`config.mk`:
```
export PLATFORM = ihp-sg13g2
export DESIGN_NAME = mux4_rr_arbiter
export DESIGN_NICKNAME = d
export VERILOG_FILES = /design/src/rtl/mux4_rr_arbiter_pkg.sv /design/src/rtl/mux4.sv /design/src/rtl/mux4_rr_arbiter.sv
export SDC_FILE = /design/constraint.sdc
export NUM_CORES = 1
export LEC_CHECK = 0
export BUFFER_PORTS_ARGS = -buffer_cell sg13g2_buf_2
export CAP_MARGIN = 20
export CORE_AREA = 20 20 83 86
export CTS_BUF_LIST = sg13g2_buf_4
export DETAILED_ROUTE_END_ITERATION = 7
export DIE_AREA = 0 0 103 106
export GPL_TIMING_DRIVEN = 0
export MAX_ROUTING_LAYER = Metal4
export SLEW_MARGIN = 0
export SYNTH_ARGS = -nofsm -noshare
export SYNTH_HDL_FRONTEND = slang
export SYNTH_SLANG_ARGS = --single-unit
```
`constraint.sdc`:
```
create_clock -name clk -period 1.3 [get_ports clk]
set_input_delay 0.065 -clock clk [delete_from_list [all_inputs] [get_ports clk]]
set_output_delay 0.065 -clock clk [all_outputs]
set_load 0.03 [all_outputs]
```
`src/rtl/mux4_rr_arbiter_pkg.sv`:
```
// Shared encodings and helpers for the round-robin arbiter around the shared mux4.
// State codes and select codes are fixed so they can be matched against other blocks.
package mux4_rr_arbiter_pkg;

    typedef enum logic [1:0] {
        StIdle  = 2'd0,
        StGrant = 2'd1,
        StTurn  = 2'd2
    } arb_state_e;

    localparam logic [1:0] SEL_A = 2'd0;
    localparam logic [1:0] SEL_B = 2'd1;
    localparam logic [1:0] SEL_C = 2'd2;
    localparam logic [1:0] SEL_D = 2'd3;

    // First set request scanning ptr, ptr+1, ... with 2-bit wrap; returns ptr if none set.
    function automatic logic [1:0] rr_pick(input logic [3:0] req, input logic [1:0] ptr);
        logic [1:0] idx;
        rr_pick = ptr;
        for (int i = 3; i >= 0; i--) begin
            idx = ptr + 2'(i);
            if (req[idx]) begin
                rr_pick = idx;
            end
        end
    endfunction

    function automatic logic [3:0] onehot4(input logic [1:0] idx);
        onehot4 = 4'b0001 << idx;
    endfunction

endpackage

```
`src/rtl/mux4.sv`:
```
// Shared 4:1 single-bit multiplexer; s selects a/b/c/d.
module mux4
    import mux4_rr_arbiter_pkg::*;
(
    input  logic       a,
    input  logic       b,
    input  logic       c,
    input  logic       d,
    input  logic [1:0] s,
    output logic       out
);

    always_comb begin
        out = a;
        unique case (s)
            SEL_A: out = a;
            SEL_B: out = b;
            SEL_C: out = c;
            SEL_D: out = d;
        endcase
    end

endmodule

```
`src/rtl/mux4_rr_arbiter.sv`:
```
// Round-robin arbiter sharing one mux4 among four 1-bit requesters, with a per-grant
// hold limit and a dead TURN cycle between grants.
module mux4_rr_arbiter
    import mux4_rr_arbiter_pkg::*;
#(
    parameter int unsigned HOLD_MAX = 4
) (
    input  logic       clk,
    input  logic       reset_n,
    input  logic [3:0] req,
    input  logic [3:0] din,
    output logic [3:0] gnt,
    output logic [1:0] sel,
    output logic       y,
    output logic       y_valid,
    output logic       busy
);

    localparam logic [3:0] HOLD_LAST = 4'(HOLD_MAX - 1);

    arb_state_e state_q;
    logic [1:0] ptr_q;
    logic [3:0] hold_cnt_q;
    logic [3:0] gnt_q;
    logic [1:0] sel_q;
    logic       y_q;
    logic       y_valid_q;
    logic       busy_q;
    logic       mux_y;
    logic [1:0] winner;

    assign winner = rr_pick(req, ptr_q);

    mux4 u_mux4 (
        .out (mux_y),
        .a   (din[0]),
        .b   (din[1]),
        .c   (din[2]),
        .d   (din[3]),
        .s   (sel_q)
    );

    always_ff @(posedge clk or negedge reset_n) begin
        if (!reset_n) begin
            state_q    <= StIdle;
            ptr_q      <= 2'd0;
            hold_cnt_q <= 4'd0;
            gnt_q      <= 4'b0000;
            sel_q      <= SEL_A;
            y_q        <= 1'b0;
            y_valid_q  <= 1'b0;
            busy_q     <= 1'b0;
        end else begin
            // Data path captures every GRANT cycle; y holds otherwise.
            y_valid_q <= (state_q == StGrant);
            if (state_q == StGrant) begin
                y_q <= mux_y;
            end

            unique case (state_q)
                StIdle: begin
                    if (|req) begin
                        state_q    <= StGrant;
                        gnt_q      <= onehot4(winner);
                        sel_q      <= winner;
                        hold_cnt_q <= 4'd0;
                        busy_q     <= 1'b1;
                    end
                end
                StGrant: begin
                    // sel_q is the current owner for the whole grant.
                    if (req[sel_q] && (hold_cnt_q < HOLD_LAST)) begin
                        hold_cnt_q <= hold_cnt_q + 4'd1;
                    end else begin
                        state_q <= StTurn;
                        gnt_q   <= 4'b0000;
                        ptr_q   <= sel_q + 2'd1;
                        busy_q  <= 1'b0;
                    end
                end
                StTurn: begin
                    state_q <= StIdle;
                end
                default: begin
                    state_q <= StIdle;
                    gnt_q   <= 4'b0000;
                    busy_q  <= 1'b0;
                end
            endcase
        end
    end

    assign gnt     = gnt_q;
    assign sel     = sel_q;
    assign y       = y_q;
    assign y_valid = y_valid_q;
    assign busy    = busy_q;

endmodule

```
==> results of run 1 <==
-- per-stage QoR --
| step | power [uW] | hold WS, ps |
|---|---|---|
| 2_1_floorplan | 1604 | 162.0 |
| 4_1_cts | 2096 | 59.29 |
| 3_5_place_dp | 1815 | 252.9 |
| 5_1_grt | 2211 | 51.82 |
| 3_3_place_gp | 1792 | 266.5 |
| 6_report | 2091 | 57.84 |
-- path summary, 6_finish.rpt --
path	end	slack (ps)	depth (start not counted)
setup / recovery	gnt[3]	180	5
hold / removal	y_valid	60	1
setup reg to reg	gnt[3]	180	5
hold reg to reg	hold_cnt_q[2]	280	1
max in group asynchronous	y	960	2
min in group clk	gnt[0]	210	4
-- cells in the mapped netlist (all sizes together) (3+ instances only) --
library cell  count
and2              5
nand2             5
nand2b            4
nor2              3
or2               3
a21o              5
dfrbpq           17
nor2b             8
mux2              3
a21oi             4
o21ai             5
inv               5
-- registers in the layout, summed over array words and instances, names as in the netlist --
name        count
gnt             4
hold_cnt_q      4
ptr_q           2
sel             2
state_q         2
busy            1
y               1
y_valid         1
-- what timing repair did --
action                                  in CTS  in global routing
endpoints found under the setup margin       0                  4
hold endpoints to repair                     0                  0
setup buffers                                0                  2
-- layout make-up --
| class | count | area [um^2] |
|---|---|---|
| Clock inverter | 3 | 16.33 |
| Buffer | 1 | 7.258 |
| Multi-Input combinational cell | 56 | 624.2 |
| Inverter | 5 | 27.22 |
| Clock buffer | 5 | 72.58 |
| Timing Repair Buffer | 23 | 199.6 |
| Sequential cell | 17 | 832.8 |
| Fill cell | 242 | 1994 |
-- power by group through the flow --
stage	clock network, uW	logic (uW)	registers [uW]
2_1_floorplan	0	400	1200
3_3_place_gp	0	680	1110
3_5_place_dp	0	698	1120
4_1_cts	283	702	1110
5_1_grt	310	769	1130
6_report	276	706	1110
-- layout by cell type (no fill, tap or decap) --
master	n
a21o_1	5
a21oi_1	3
a21oi_2	1
a221oi_1	1
and2_1	5
buf_1	6
buf_2	18
buf_4	5
dfrbpq_1	17
inv_1	8
mux2_1	2
mux2_2	1
mux4_1	2
nand2_1	5
nand2b_1	4
nand3_1	2
nand4_1	1
nor2_1	3
nor2b_1	8
nor3_1	2
nor4_1	1
o21ai_1	5
or2_1	3
xnor2_1	1
xor2_1	1
-- cell families (layout without fill, tap and decap cells) --
family,after synthesis,after routing,synth area share
muxes,5,5,0.08881
xor gates and xnor gates,2,2,0.01946
and+or+nand+nor,34,34,0.1995
DFF,17,17,0.5584
buffers and inverters,6,37,0.02311
AOI/OAI and AO/OA,15,15,0.1107
-- worst reg2reg max path, delay by kind of cell (launching register included) --
family / cells / stage delay [ps]
AO/OA/AOI/OAI: 2 / 210
multiplexers: 1 / 210
flip-flops: 1 / 280
AND/OR/NAND/NOR: 2 / 300
-- layer usage --
layer / vias up / global-route usage / wire length [um]
Metal1: 347 / - / -
Metal2: 307 / 0.08828 / 1342
Metal3: 15 / 0.06090 / 1273
Metal4: 0 / 0 / 65
Metal5: - / - / 0
==> results by group, run 1 <==
CTS
  • H-Tree Depth: 2
  • CTS tree: built
  • Hold buffers post-CTS: 0
  • Cts repair resizes: 0
  • Clock tree buffer depth: 2
  • Sink Count: 17
  • CTS clock-pin slew for the worst setup and hold paths: 40 ps
  • Clock Tree Root: buf_4
  • Clock buffer count from CTS: 5
  • Clock Latency Late Sink: 190 ps

Worst hold path
  • Hold/Removal Path Class: in -> async

Finish
  • NumNets Final: 119
  • Layout Cells excl Fill: 110
  • Area growth from synthesis to final layout: 19.34%
  • Finished Cell Area: 1780 um^2
  • Ratio of cells with drive above 1 in the final layout: 0.2273
  • Post-Route Utilization: 0.4716
  • Ant diodes: 0

STA
  • RSZ-0062 raised after global routing: no
  • Slew HR: 0.9000
  • TNS Setup: 0 ps
  • Max-fanout violation count: 0
  • Part of the cycle the worst path needs: 0.8639
  • Fin crit period: 1123 ps
  • Slew at the pin closest to its max-slew limit: 250.7 ps
  • Fin. max-slew vios: 0
  • Setup Skew: 4.123 ps
  • Setup violations, final: 0
  • Final-report hold violation count: 0
  • Final setup slack of the worst path: 176.9 ps
  • Fmax: 890.4 MHz

Die
  • Core Box Area: 3774 um^2
  • Num ports: 19
  • DIE HEIGHT: 106 um
  • Full die area: 10920 um^2
  • Chip Width: 103 um
  • Num tapcells: 0
  • Initial core utilization: 0.3952
  • FP Rows: 16

Power
  • Comb power frac: 0.338
  • Clock Power Share: 0.132
  • P_sw: 598.2 uW
  • VDD IR max: 5.423 mV
  • Static leakage: 0.1307 uW
  • Power share of the sequential group: 0.530
  • Cell internal pwr: 1492 uW
  • Switching share of power: 0.2861
  • PwrDens: 1175 nW/um^2

Critical path
  • Crit path kind: reg -> reg
  • Crit path max-delay family: simple AND/OR/NAND/NOR gates
  • Kind of start point of the critical path: register
  • Critical Path End Type: register
  • CP Cell Sequence: mux4_1 > nand4_1 > a21oi_2 > and2_1 > a21o_1
  • Crit path from: sel[1]
  • Crit-path max FO: 5
  • Critical path's slowest cell: dfrbpq_1
  • Req. time, crit path: 1370 ps
  • Arr. time, crit path: 1200 ps
  • R2R Path Start: sel[1]
  • Largest stage delay, worst path: 280 ps
  • Buffer and inverter count on the worst path: 0

Placed design
  • DP Worst Slack: 94.29 ps
  • Port Buf Inserts: 18
  • GPL Wtd Cong: 0.6164
  • Dpl hpwl: 2017 um
  • Area post-placement: 1677 um^2
  • DP Cell Count: 100

Synth
  • Dominant synthesized flop cell: dfrbpq_1
  • Mean area per synthesized cell: 18.88 um^2
  • Syn nets: 89
  • Ys Warns: 1
  • Post-synth top area share: 0.5584
  • Top post-synthesis cells by area: dfrbpq_1 56%, mux4_1 5.1%, nor2b_1 4.9%
  • Mapped Area: 1491 um^2
  • Cells after synthesis: 79
  • Library cells used by synthesis: 23
  • Cell taking the most area after synthesis: dfrbpq_1
  • FF+latch count, synth: 17
  • Sequential cell area fraction in the yosys report: 0.5584

Detailed routing
  • Routed wire per std cell: 24.36 um
  • DRT iter0 DRCs: 38
  • DRC Markers: 0
  • Drt pass-1 iters: 4
  • Via count: 669
  • WL final: 2680 um
  • Antenna Violating Nets Remaining: 0
  • Vias per inst: 6.082

GRT
  • Initial antenna violation count: 0
  • First-pass GRT wire length: 4168 um
  • GR Util All Layers: 0.05103
  • Largest net degree at the start of global routing: 9
  • Gr ovfl total: 0
  • Vias in the first global route: 691

Status
  • Outcome: finished, final reports clean

Flow run
  • Max-cap violations: 0
Power figures use the tool's default switching activity.
==> inputs of run 2 (changes only) <==
--- a/config.mk
+++ b/config.mk
@@ -11,7 +11,6 @@
 export CTS_BUF_LIST = sg13g2_buf_4
 export DETAILED_ROUTE_END_ITERATION = 7
 export DIE_AREA = 0 0 103 106
-export GPL_TIMING_DRIVEN = 0
 export MAX_ROUTING_LAYER = Metal4
 export SLEW_MARGIN = 0
 export SYNTH_ARGS = -nofsm -noshare
==> run 2 against run 1 <==
Compared with the run above: final cell count is 0.91% lower; global-route usage hardly changed; count of clock-buffer cells in the layout stayed put; critical endpoint is now gnt[1]; non-clock buffer count is 1 lower.
==> results by group, run 2 (synthesis results as in run 1) <==
GRT
  • GR peak layer: Metal2 (unchanged)
  • GR Util All Layers: 0.05116 (was 0.05103)
  • Grt Metal4 use: 0 (unchanged)
  • Grt Metal3 use: 0.06024 (was 0.06090)
  • Largest net degree at the start of global routing: 9 (unchanged)
  • Initial antenna violation count: 0 (unchanged)
  • Vias in the first global route: 701 (was 691)
  • First-pass GRT wire length: 4226 um (was 4168 um)
  • Grt Metal2 use: 0.08966 (was 0.08828)
  • Gr ovfl total: 0 (unchanged)

STA
  • RSZ-0062 raised after global routing: no (unchanged)
  • Setup Skew: 3.820 ps (was 4.123 ps)
  • TNS Setup: 0 ps (unchanged)
  • Part of the cycle the worst path needs: 0.7896 (was 0.8639)
  • Fmax: 974.3 MHz (was 890.4 MHz)
  • Fin crit period: 1026 ps (was 1123 ps)
  • Max-fanout violation count: 0 (unchanged)
  • Setup violations, final: 0 (unchanged)
  • Slew at the pin closest to its max-slew limit: 391.8 ps (was 250.7 ps)
  • WHS: 64.10 ps (was 57.84 ps)
  • Fin. max-slew vios: 0 (unchanged)
  • Slew HR: 0.8437 (was 0.9000)
  • Final-report hold violation count: 0 (unchanged)

CTS
  • Sink Count: 17 (unchanged)
  • CTS tree: built (unchanged)
  • Hold buffers post-CTS: 0 (unchanged)
  • Clock Latency Late Sink: 190 ps (about the same)
  • Postcts setup bufs: 0 (unchanged)
  • H-Tree Depth: 2 (unchanged)
  • Clock tree buffer depth: 2 (unchanged)
  • Clock buffer count from CTS: 5 (unchanged)
  • Clock Tree Root: buf_4 (unchanged)
  • CTS clock-pin slew for the worst setup and hold paths: 40 ps (about the same)
  • Cts repair resizes: 0 (unchanged)

Die
  • Full die area: 10920 um^2 (unchanged)
  • Core Box Area: 3774 um^2 (unchanged)
  • DIE HEIGHT: 106 um (unchanged)
  • Initial core utilization: 0.3952 (unchanged)
  • Num tapcells: 0 (unchanged)
  • Chip Width: 103 um (unchanged)
  • Num ports: 19 (unchanged)
  • FP Rows: 16 (unchanged)

Finish
  • Area growth from synthesis to final layout: 18.86% (was 19.34%)
  • Most common cell after layout, fill and taps aside: buf_2 (unchanged)
  • Ant diodes: 0 (unchanged)
  • NumNets Final: 118 (was 119)
  • Most frequent cells in the layout: 18 x buf_2, 17 x dfrbpq_1, 8 x nor2b_1, 8 x inv_1 (was 18 x buf_2, 17 x dfrbpq_1, 8 x nor2b_1, 8 x inv_1, 6 x buf_1)
  • Layout Cells excl Fill: 109 (was 110)
  • Ratio of cells with drive above 1 in the final layout: 0.2294 (was 0.2273)

Flow run
  • Max-cap violations: 0 (unchanged)

Detailed routing
  • WL final: 2558 um (was 2680 um)
  • DRC Markers: 0 (unchanged)
  • DRT iter0 DRCs: 34 (was 38)
  • Antenna Violating Nets Remaining: 0 (unchanged)
  • Vias per inst: 5.908 (was 6.082)
  • Routed wire per std cell: 23.47 um (was 24.36 um)
  • Drt pass-1 iters: 4 (unchanged)
  • Via count: 644 (was 669)

Critical path
  • R2R Path Start: sel[1] (unchanged)
  • Reg2Reg Setup Slack: 270 ps (was 180 ps)
  • Crit-path max FO: 4 (was 5)
  • Kind of start point of the critical path: register (unchanged)
  • Worst R2R Path Depth: 5 (unchanged)
  • Req. time, crit path: 1370 ps (about the same)
  • Largest stage delay, worst path: 220 ps (was 280 ps)
  • Arr. time, crit path: 1100 ps (was 1200 ps)
  • CP Cell Sequence: mux4_1 > nand4_1 > a21oi_2 > and2_1 > a21o_1 (unchanged)
  • Critical Path End Type: register (unchanged)
  • Crit path kind: reg -> reg (unchanged)
  • R2r endpoint: gnt[1] (was gnt[3])
  • Critical path's slowest cell: mux4_1 (was dfrbpq_1)

Placed design
  • DP Cell Count: 101 (was 100)
  • Port Buf Inserts: 18 (unchanged)
  • Dpl hpwl: 2023 um (was 2017 um)
  • GPL Wtd Cong: 0.6175 (was 0.6164)

Status
  • Outcome: finished, final reports clean (unchanged)

Power
  • PwrDens: 1172 nW/um^2 (was 1175 nW/um^2)
  • Static leakage: 0.1334 uW (was 0.1307 uW)
  • VDD IR max: 10.61 mV (was 5.423 mV)

Worst hold path
  • Hold/Removal Path Class: in -> async (unchanged)
==> run 2: final cells by class <==
type | count | area [um^2]
Inverter | 5 | 27.22
Multi-Input combinational cell | 56 | 624.2
Fill cell | 228 | 2001
Clock buffer | 5 | 72.58
Timing Repair Buffer | 23 | 199.6
Clock inverter | 3 | 16.33
Sequential cell | 17 | 832.8
==> run 2: critical path: cells and delay by family (launching register included) <==
family	cells	cell delay [ps]
and+or+nand+nor	2	290
muxes	1	220
AOI/OAI and AO/OA	2	220
DFF	1	190
==> run 2: worst max path at each step <==
stage               depth (start not counted)     end  slack (ps)      from
floorplan                                   5  gnt[0]         150    sel[1]
global placement                            5  gnt[3]         300  ptr_q[0]
detailed placement                          6  gnt[1]         270    req[3]
CTS                                         5  gnt[1]         270    sel[1]
global route                                5  gnt[1]         190    sel[0]
finish                                      5  gnt[1]         270    sel[1]
==> run 2: layer usage <==
| layer | wire (um) | part of all wire | vias to the layer above |
|---|---|---|---|
| Metal1 | - | - | 345 |
| Metal2 | 1333 | 0.52 | 295 |
| Metal3 | 1212 | 0.47 | 4 |
| Metal4 | 12 | 0.0047 | 0 |
| Metal5 | 0 | 0 | - |
==> run 2: power breakdown <==
group          switching [uW]  total, uW  internal [uW]
sequential               98.6       1100            998
clock                     125        273            148
combinational             367        709            342
total                     590       2080           1490
==> run 2: per-stage QoR <==
step	power, uW	utilization	area (um^2)	worst slack (ps)
6_report	2078	0.4697	1773	273.6
3_3_place_gp	1808	0.4462	1684	295.4
3_5_place_dp	1829	0.4462	1684	269.6
4_1_cts	2105	0.4697	1773	268.4
5_1_grt	2206	0.4697	1773	189.6
2_1_floorplan	1604	-	1491	146.1
==> inputs of run 3 (changes only) <==
--- a/config.mk
+++ b/config.mk
@@ -5,6 +5,7 @@
 export SDC_FILE = /design/constraint.sdc
 export NUM_CORES = 1
 export LEC_CHECK = 0
+export ABC_AREA = 1
 export BUFFER_PORTS_ARGS = -buffer_cell sg13g2_buf_2
 export CAP_MARGIN = 20
 export CORE_AREA = 20 20 83 86
@@ -12,6 +13,7 @@
 export DETAILED_ROUTE_END_ITERATION = 7
 export DIE_AREA = 0 0 103 106
 export MAX_ROUTING_LAYER = Metal4
+export PLACE_DENSITY = 0.7
 export SLEW_MARGIN = 0
 export SYNTH_ARGS = -nofsm -noshare
 export SYNTH_HDL_FRONTEND = slang
==> constraint.sdc (replaced) <==
create_clock -name clk -period 1 [get_ports clk]
set_input_delay 0.05 -clock clk [delete_from_list [all_inputs] [get_ports clk]]
set_output_delay 0.05 -clock clk [all_outputs]
set_load 0.03 [all_outputs]
==> run 3 against run 2 <==
Compared with the run above: the run now ends with negative setup slack unresolved; register-to-register slack worse by 370 ps; cell area is 34% higher; maximum frequency is 6.2% lower; worst setup slack worse by 370 ps; total power is 77% higher; largest power group is now combinational cells.
==> results by group, run 3 <==
Critical path
  • R2r endpoint: gnt[2] (was gnt[1])
  • Crit path from: ptr_q[0] (was sel[1])
  • Kind of start point of the critical path: register (unchanged)
  • Reg2Reg Setup Slack: -90 ps (was 270 ps)
  • Worst R2R Path Depth: 12 (was 5)
  • Critical Path End Type: register (unchanged)
  • R2R Path Start: ptr_q[0] (was sel[1])
  • Arr. time, crit path: 1160 ps (was 1100 ps)
  • Crit path kind: reg -> reg (unchanged)
  • Crit-path max FO: 7 (was 4)
  • Req. time, crit path: 1060 ps (was 1370 ps)

STA
  • Slew HR: 0.9045 (was 0.8437)
  • Slew at the pin closest to its max-slew limit: 239.4 ps (was 391.8 ps)
  • Final setup slack of the worst path: -94.71 ps (was 273.6 ps)
  • Max-fanout violation count: 0 (unchanged)
  • Setup Skew: 5.458 ps (was 3.820 ps)
  • Fin. max-slew vios: 0 (unchanged)
  • Setup violations, final: 7 (was 0)
  • WHS: 65.81 ps (was 64.10 ps)
  • RSZ-0062 raised after global routing: yes (was no)
  • TNS Setup: -453.9 ps (was 0 ps)
  • Fmax: 913.5 MHz (was 974.3 MHz)
  • Fin crit period: 1095 ps (was 1026 ps)
  • Part of the cycle the worst path needs: 1.095 (was 0.7896)
  • Final-report hold violation count: 0 (unchanged)

Power
  • Cell internal pwr: 2314 uW (was 1488 uW)
  • P_sw: 1374 uW (was 590.4 uW)
  • Clock Power Share: 0.096 (was 0.131)
  • Comb power frac: 0.527 (was 0.341)
  • PwrDens: 1554 nW/um^2 (was 1172 nW/um^2)
  • Static leakage: 0.1012 uW (was 0.1334 uW)
  • VDD IR max: 65.72 mV (was 10.61 mV)
  • Power Total: 3688 uW (was 2078 uW)
  • Power share of the sequential group: 0.377 (was 0.528)
  • Switching share of power: 0.3725 (was 0.2841)

GRT
  • Grt Metal2 use: 0.1297 (was 0.08966)
  • GR peak layer: Metal2 (unchanged)
  • Largest net degree at the start of global routing: 9 (unchanged)
  • GR Util All Layers: 0.06849 (was 0.05116)
  • Gr ovfl total: 0 (unchanged)
  • Initial antenna violation count: 0 (unchanged)
  • Grt Metal4 use: 0 (unchanged)
  • Grt Metal3 use: 0.07373 (was 0.06024)
  • Vias in the first global route: 984 (was 701)
  • First-pass GRT wire length: 5853 um (was 4226 um)

Finish
  • Ratio of cells with drive above 1 in the final layout: 0.3333 (was 0.2294)
  • Most common cell after layout, fill and taps aside: nand2_1 (was buf_2)
  • Most frequent cells in the layout: 31 x nand2_1, 23 x buf_1, 20 x buf_2 (was 18 x buf_2, 17 x dfrbpq_1, 8 x nor2b_1, 8 x inv_1)
  • Area growth from synthesis to final layout: 26.62% (was 18.86%)
  • Ant diodes: 0 (unchanged)
  • NumNets Final: 195 (was 118)
  • Finished Cell Area: 2373 um^2 (was 1773 um^2)
  • Filler cell count: 204 (was 228)
  • Layout Cells excl Fill: 186 (was 109)

Synth
  • Ys Warns: 1 (unchanged)
  • FF+latch count, synth: 17 (unchanged)
  • Mapped Area: 1874 um^2 (was 1491 um^2)
  • Post-synth top area share: 0.4443 (was 0.5584)
  • Sequential cell area fraction in the yosys report: 0.4443 (was 0.5584)
  • Library cells used by synthesis: 23 (unchanged)
  • Cells after synthesis: 135 (was 79)
  • Mean area per synthesized cell: 13.88 um^2 (was 18.88 um^2)
  • Top post-synthesis cells by area: dfrbpq_1 44%, nand2_1 16%, nand3_1 6.3% (was dfrbpq_1 56%, mux4_1 5.1%, nor2b_1 4.9%)
  • Most frequent cell after synthesis: nand2_1 (was dfrbpq_1)
  • Syn nets: 145 (was 89)
  • Cell types with the highest counts after synthesis: 41 x nand2_1, 17 x dfrbpq_1, 13 x inv_1, 13 x nand3_1, 13 x nor2_1 (was 17 x dfrbpq_1, 8 x nor2b_1)
  • Dominant synthesized flop cell: dfrbpq_1 (unchanged)
  • Cell taking the most area after synthesis: dfrbpq_1 (unchanged)

CTS
  • Sink Count: 17 (unchanged)
  • Clock buffer count from CTS: 5 (unchanged)
  • Clock Tree Root: buf_4 (unchanged)
  • H-Tree Depth: 2 (unchanged)
  • CTS clock-pin slew for the worst setup and hold paths: 40 ps (about the same)
  • CTS tree: built (unchanged)
  • Clock Latency Late Sink: 180 ps (was 190 ps)
  • Clock tree buffer depth: 2 (unchanged)

Detailed routing
  • DRC Markers: 0 (unchanged)
  • DRT iter0 DRCs: 50 (was 34)
  • WL final: 3466 um (was 2558 um)
  • Via count: 948 (was 644)
  • Routed wire per std cell: 18.63 um (was 23.47 um)
  • Antenna Violating Nets Remaining: 0 (unchanged)
  • Drt pass-1 iters: 4 (unchanged)
  • Vias per inst: 5.097 (was 5.908)

Die
  • FP Rows: 16 (unchanged)
  • Chip Width: 103 um (unchanged)
  • Initial core utilization: 0.4966 (was 0.3952)
  • Num tapcells: 0 (unchanged)
  • DIE HEIGHT: 106 um (unchanged)
  • Num ports: 19 (unchanged)
  • Core Box Area: 3774 um^2 (unchanged)
  • Full die area: 10920 um^2 (unchanged)

Placed design
  • DP Cell Count: 171 (was 101)
  • Port Buf Inserts: 18 (unchanged)
  • Area post-placement: 2152 um^2 (was 1684 um^2)
  • Dpl hpwl: 2782 um (was 2023 um)
  • GPL Wtd Cong: 0.6381 (was 0.6175)

Status
  • Violated checks: negative setup slack
  • Outcome: complete, but fails checks (was finished, final reports clean)

Flow run
  • Max-cap violations: 0 (unchanged)

Worst hold path
  • Hold/Removal Path Class: in -> async (unchanged)
run 3: routing by layer:
layer | vias up | wire (um)
Metal3 | 6 | 1552
Metal5 | - | 0
Metal4 | 0 | 13
Metal2 | 400 | 1901
Metal1 | 542 | -
run 3: cell families (layout without fill, tap and decap cells):
family | count (synthesis) | count (layout) | synth area share
and+or+nand+nor | 88 | 88 | 0.3872
AOI/OAI and AO/OA | 9 | 9 | 0.04840
buffers and inverters | 18 | 69 | 0.09487
muxes | 1 | 1 | 0.009681
xor gates and xnor gates | 2 | 2 | 0.01549
DFF | 17 | 17 | 0.4443
run 3: worst max-delay path, stage by stage (launching register included):
cell	delay, ps
dfrbpq_1	190
buf_8	90
xnor2_1	160
inv_1	60
nand2_1	40
nand2_1	60
nand2_2	40
nand2_2	60
nand2_2	50
nand2_2	50
nand2_2	50
nand3_1	80
nand2_1	40
run 3: repair_timing:
action | 4_1_cts | 5_1_grt
hold buffers | 0 | 0
setup buffers | 5 | 3
setup endpoints to repair | 7 | 11
pin swaps | 12 | 5
gates resized for setup | 8 | 11
run 3: per-stage QoR:
stage	utilization	setup slack [ps]
3_3_place_gp	0.5702	-45.93
6_report	0.6288	-94.71
5_1_grt	0.6288	-212.1
4_1_cts	0.6144	-94.75
2_1_floorplan	-	-1.156
3_5_place_dp	0.5702	-109.7
run 3: power by group through the flow:
stage / sequential [uW] / clock, uW / combinational (uW)
2_1_floorplan: 1510 / 0 / 1140
3_3_place_gp: 1390 / 0 / 1660
3_5_place_dp: 1400 / 0 / 1720
4_1_cts: 1390 / 361 / 1870
5_1_grt: 1410 / 388 / 2180
6_report: 1390 / 354 / 1940
run 3: layout make-up:
class	count	area, um^2	share of cell area
sequential	17	836.4	0.3524
multi-input combinational	100	927.2	0.3907
inverter	15	101.6	0.04281
clock inverter	3	16.33	0.006881
clock buffer	5	72.58	0.03058
timing repair buffer	46	419.1	0.1766
run 3: how the worst max path moves through the flow:
stage                     cells after the start  endpoint  slack, ps
after global placement                        9    gnt[0]        -50
after global routing                          9    gnt[0]       -210
after CTS                                    12    gnt[2]        -90
final                                        12    gnt[2]        -90
after detailed placement                      9    gnt[2]       -110
after floorplan                              12    gnt[0]         -1
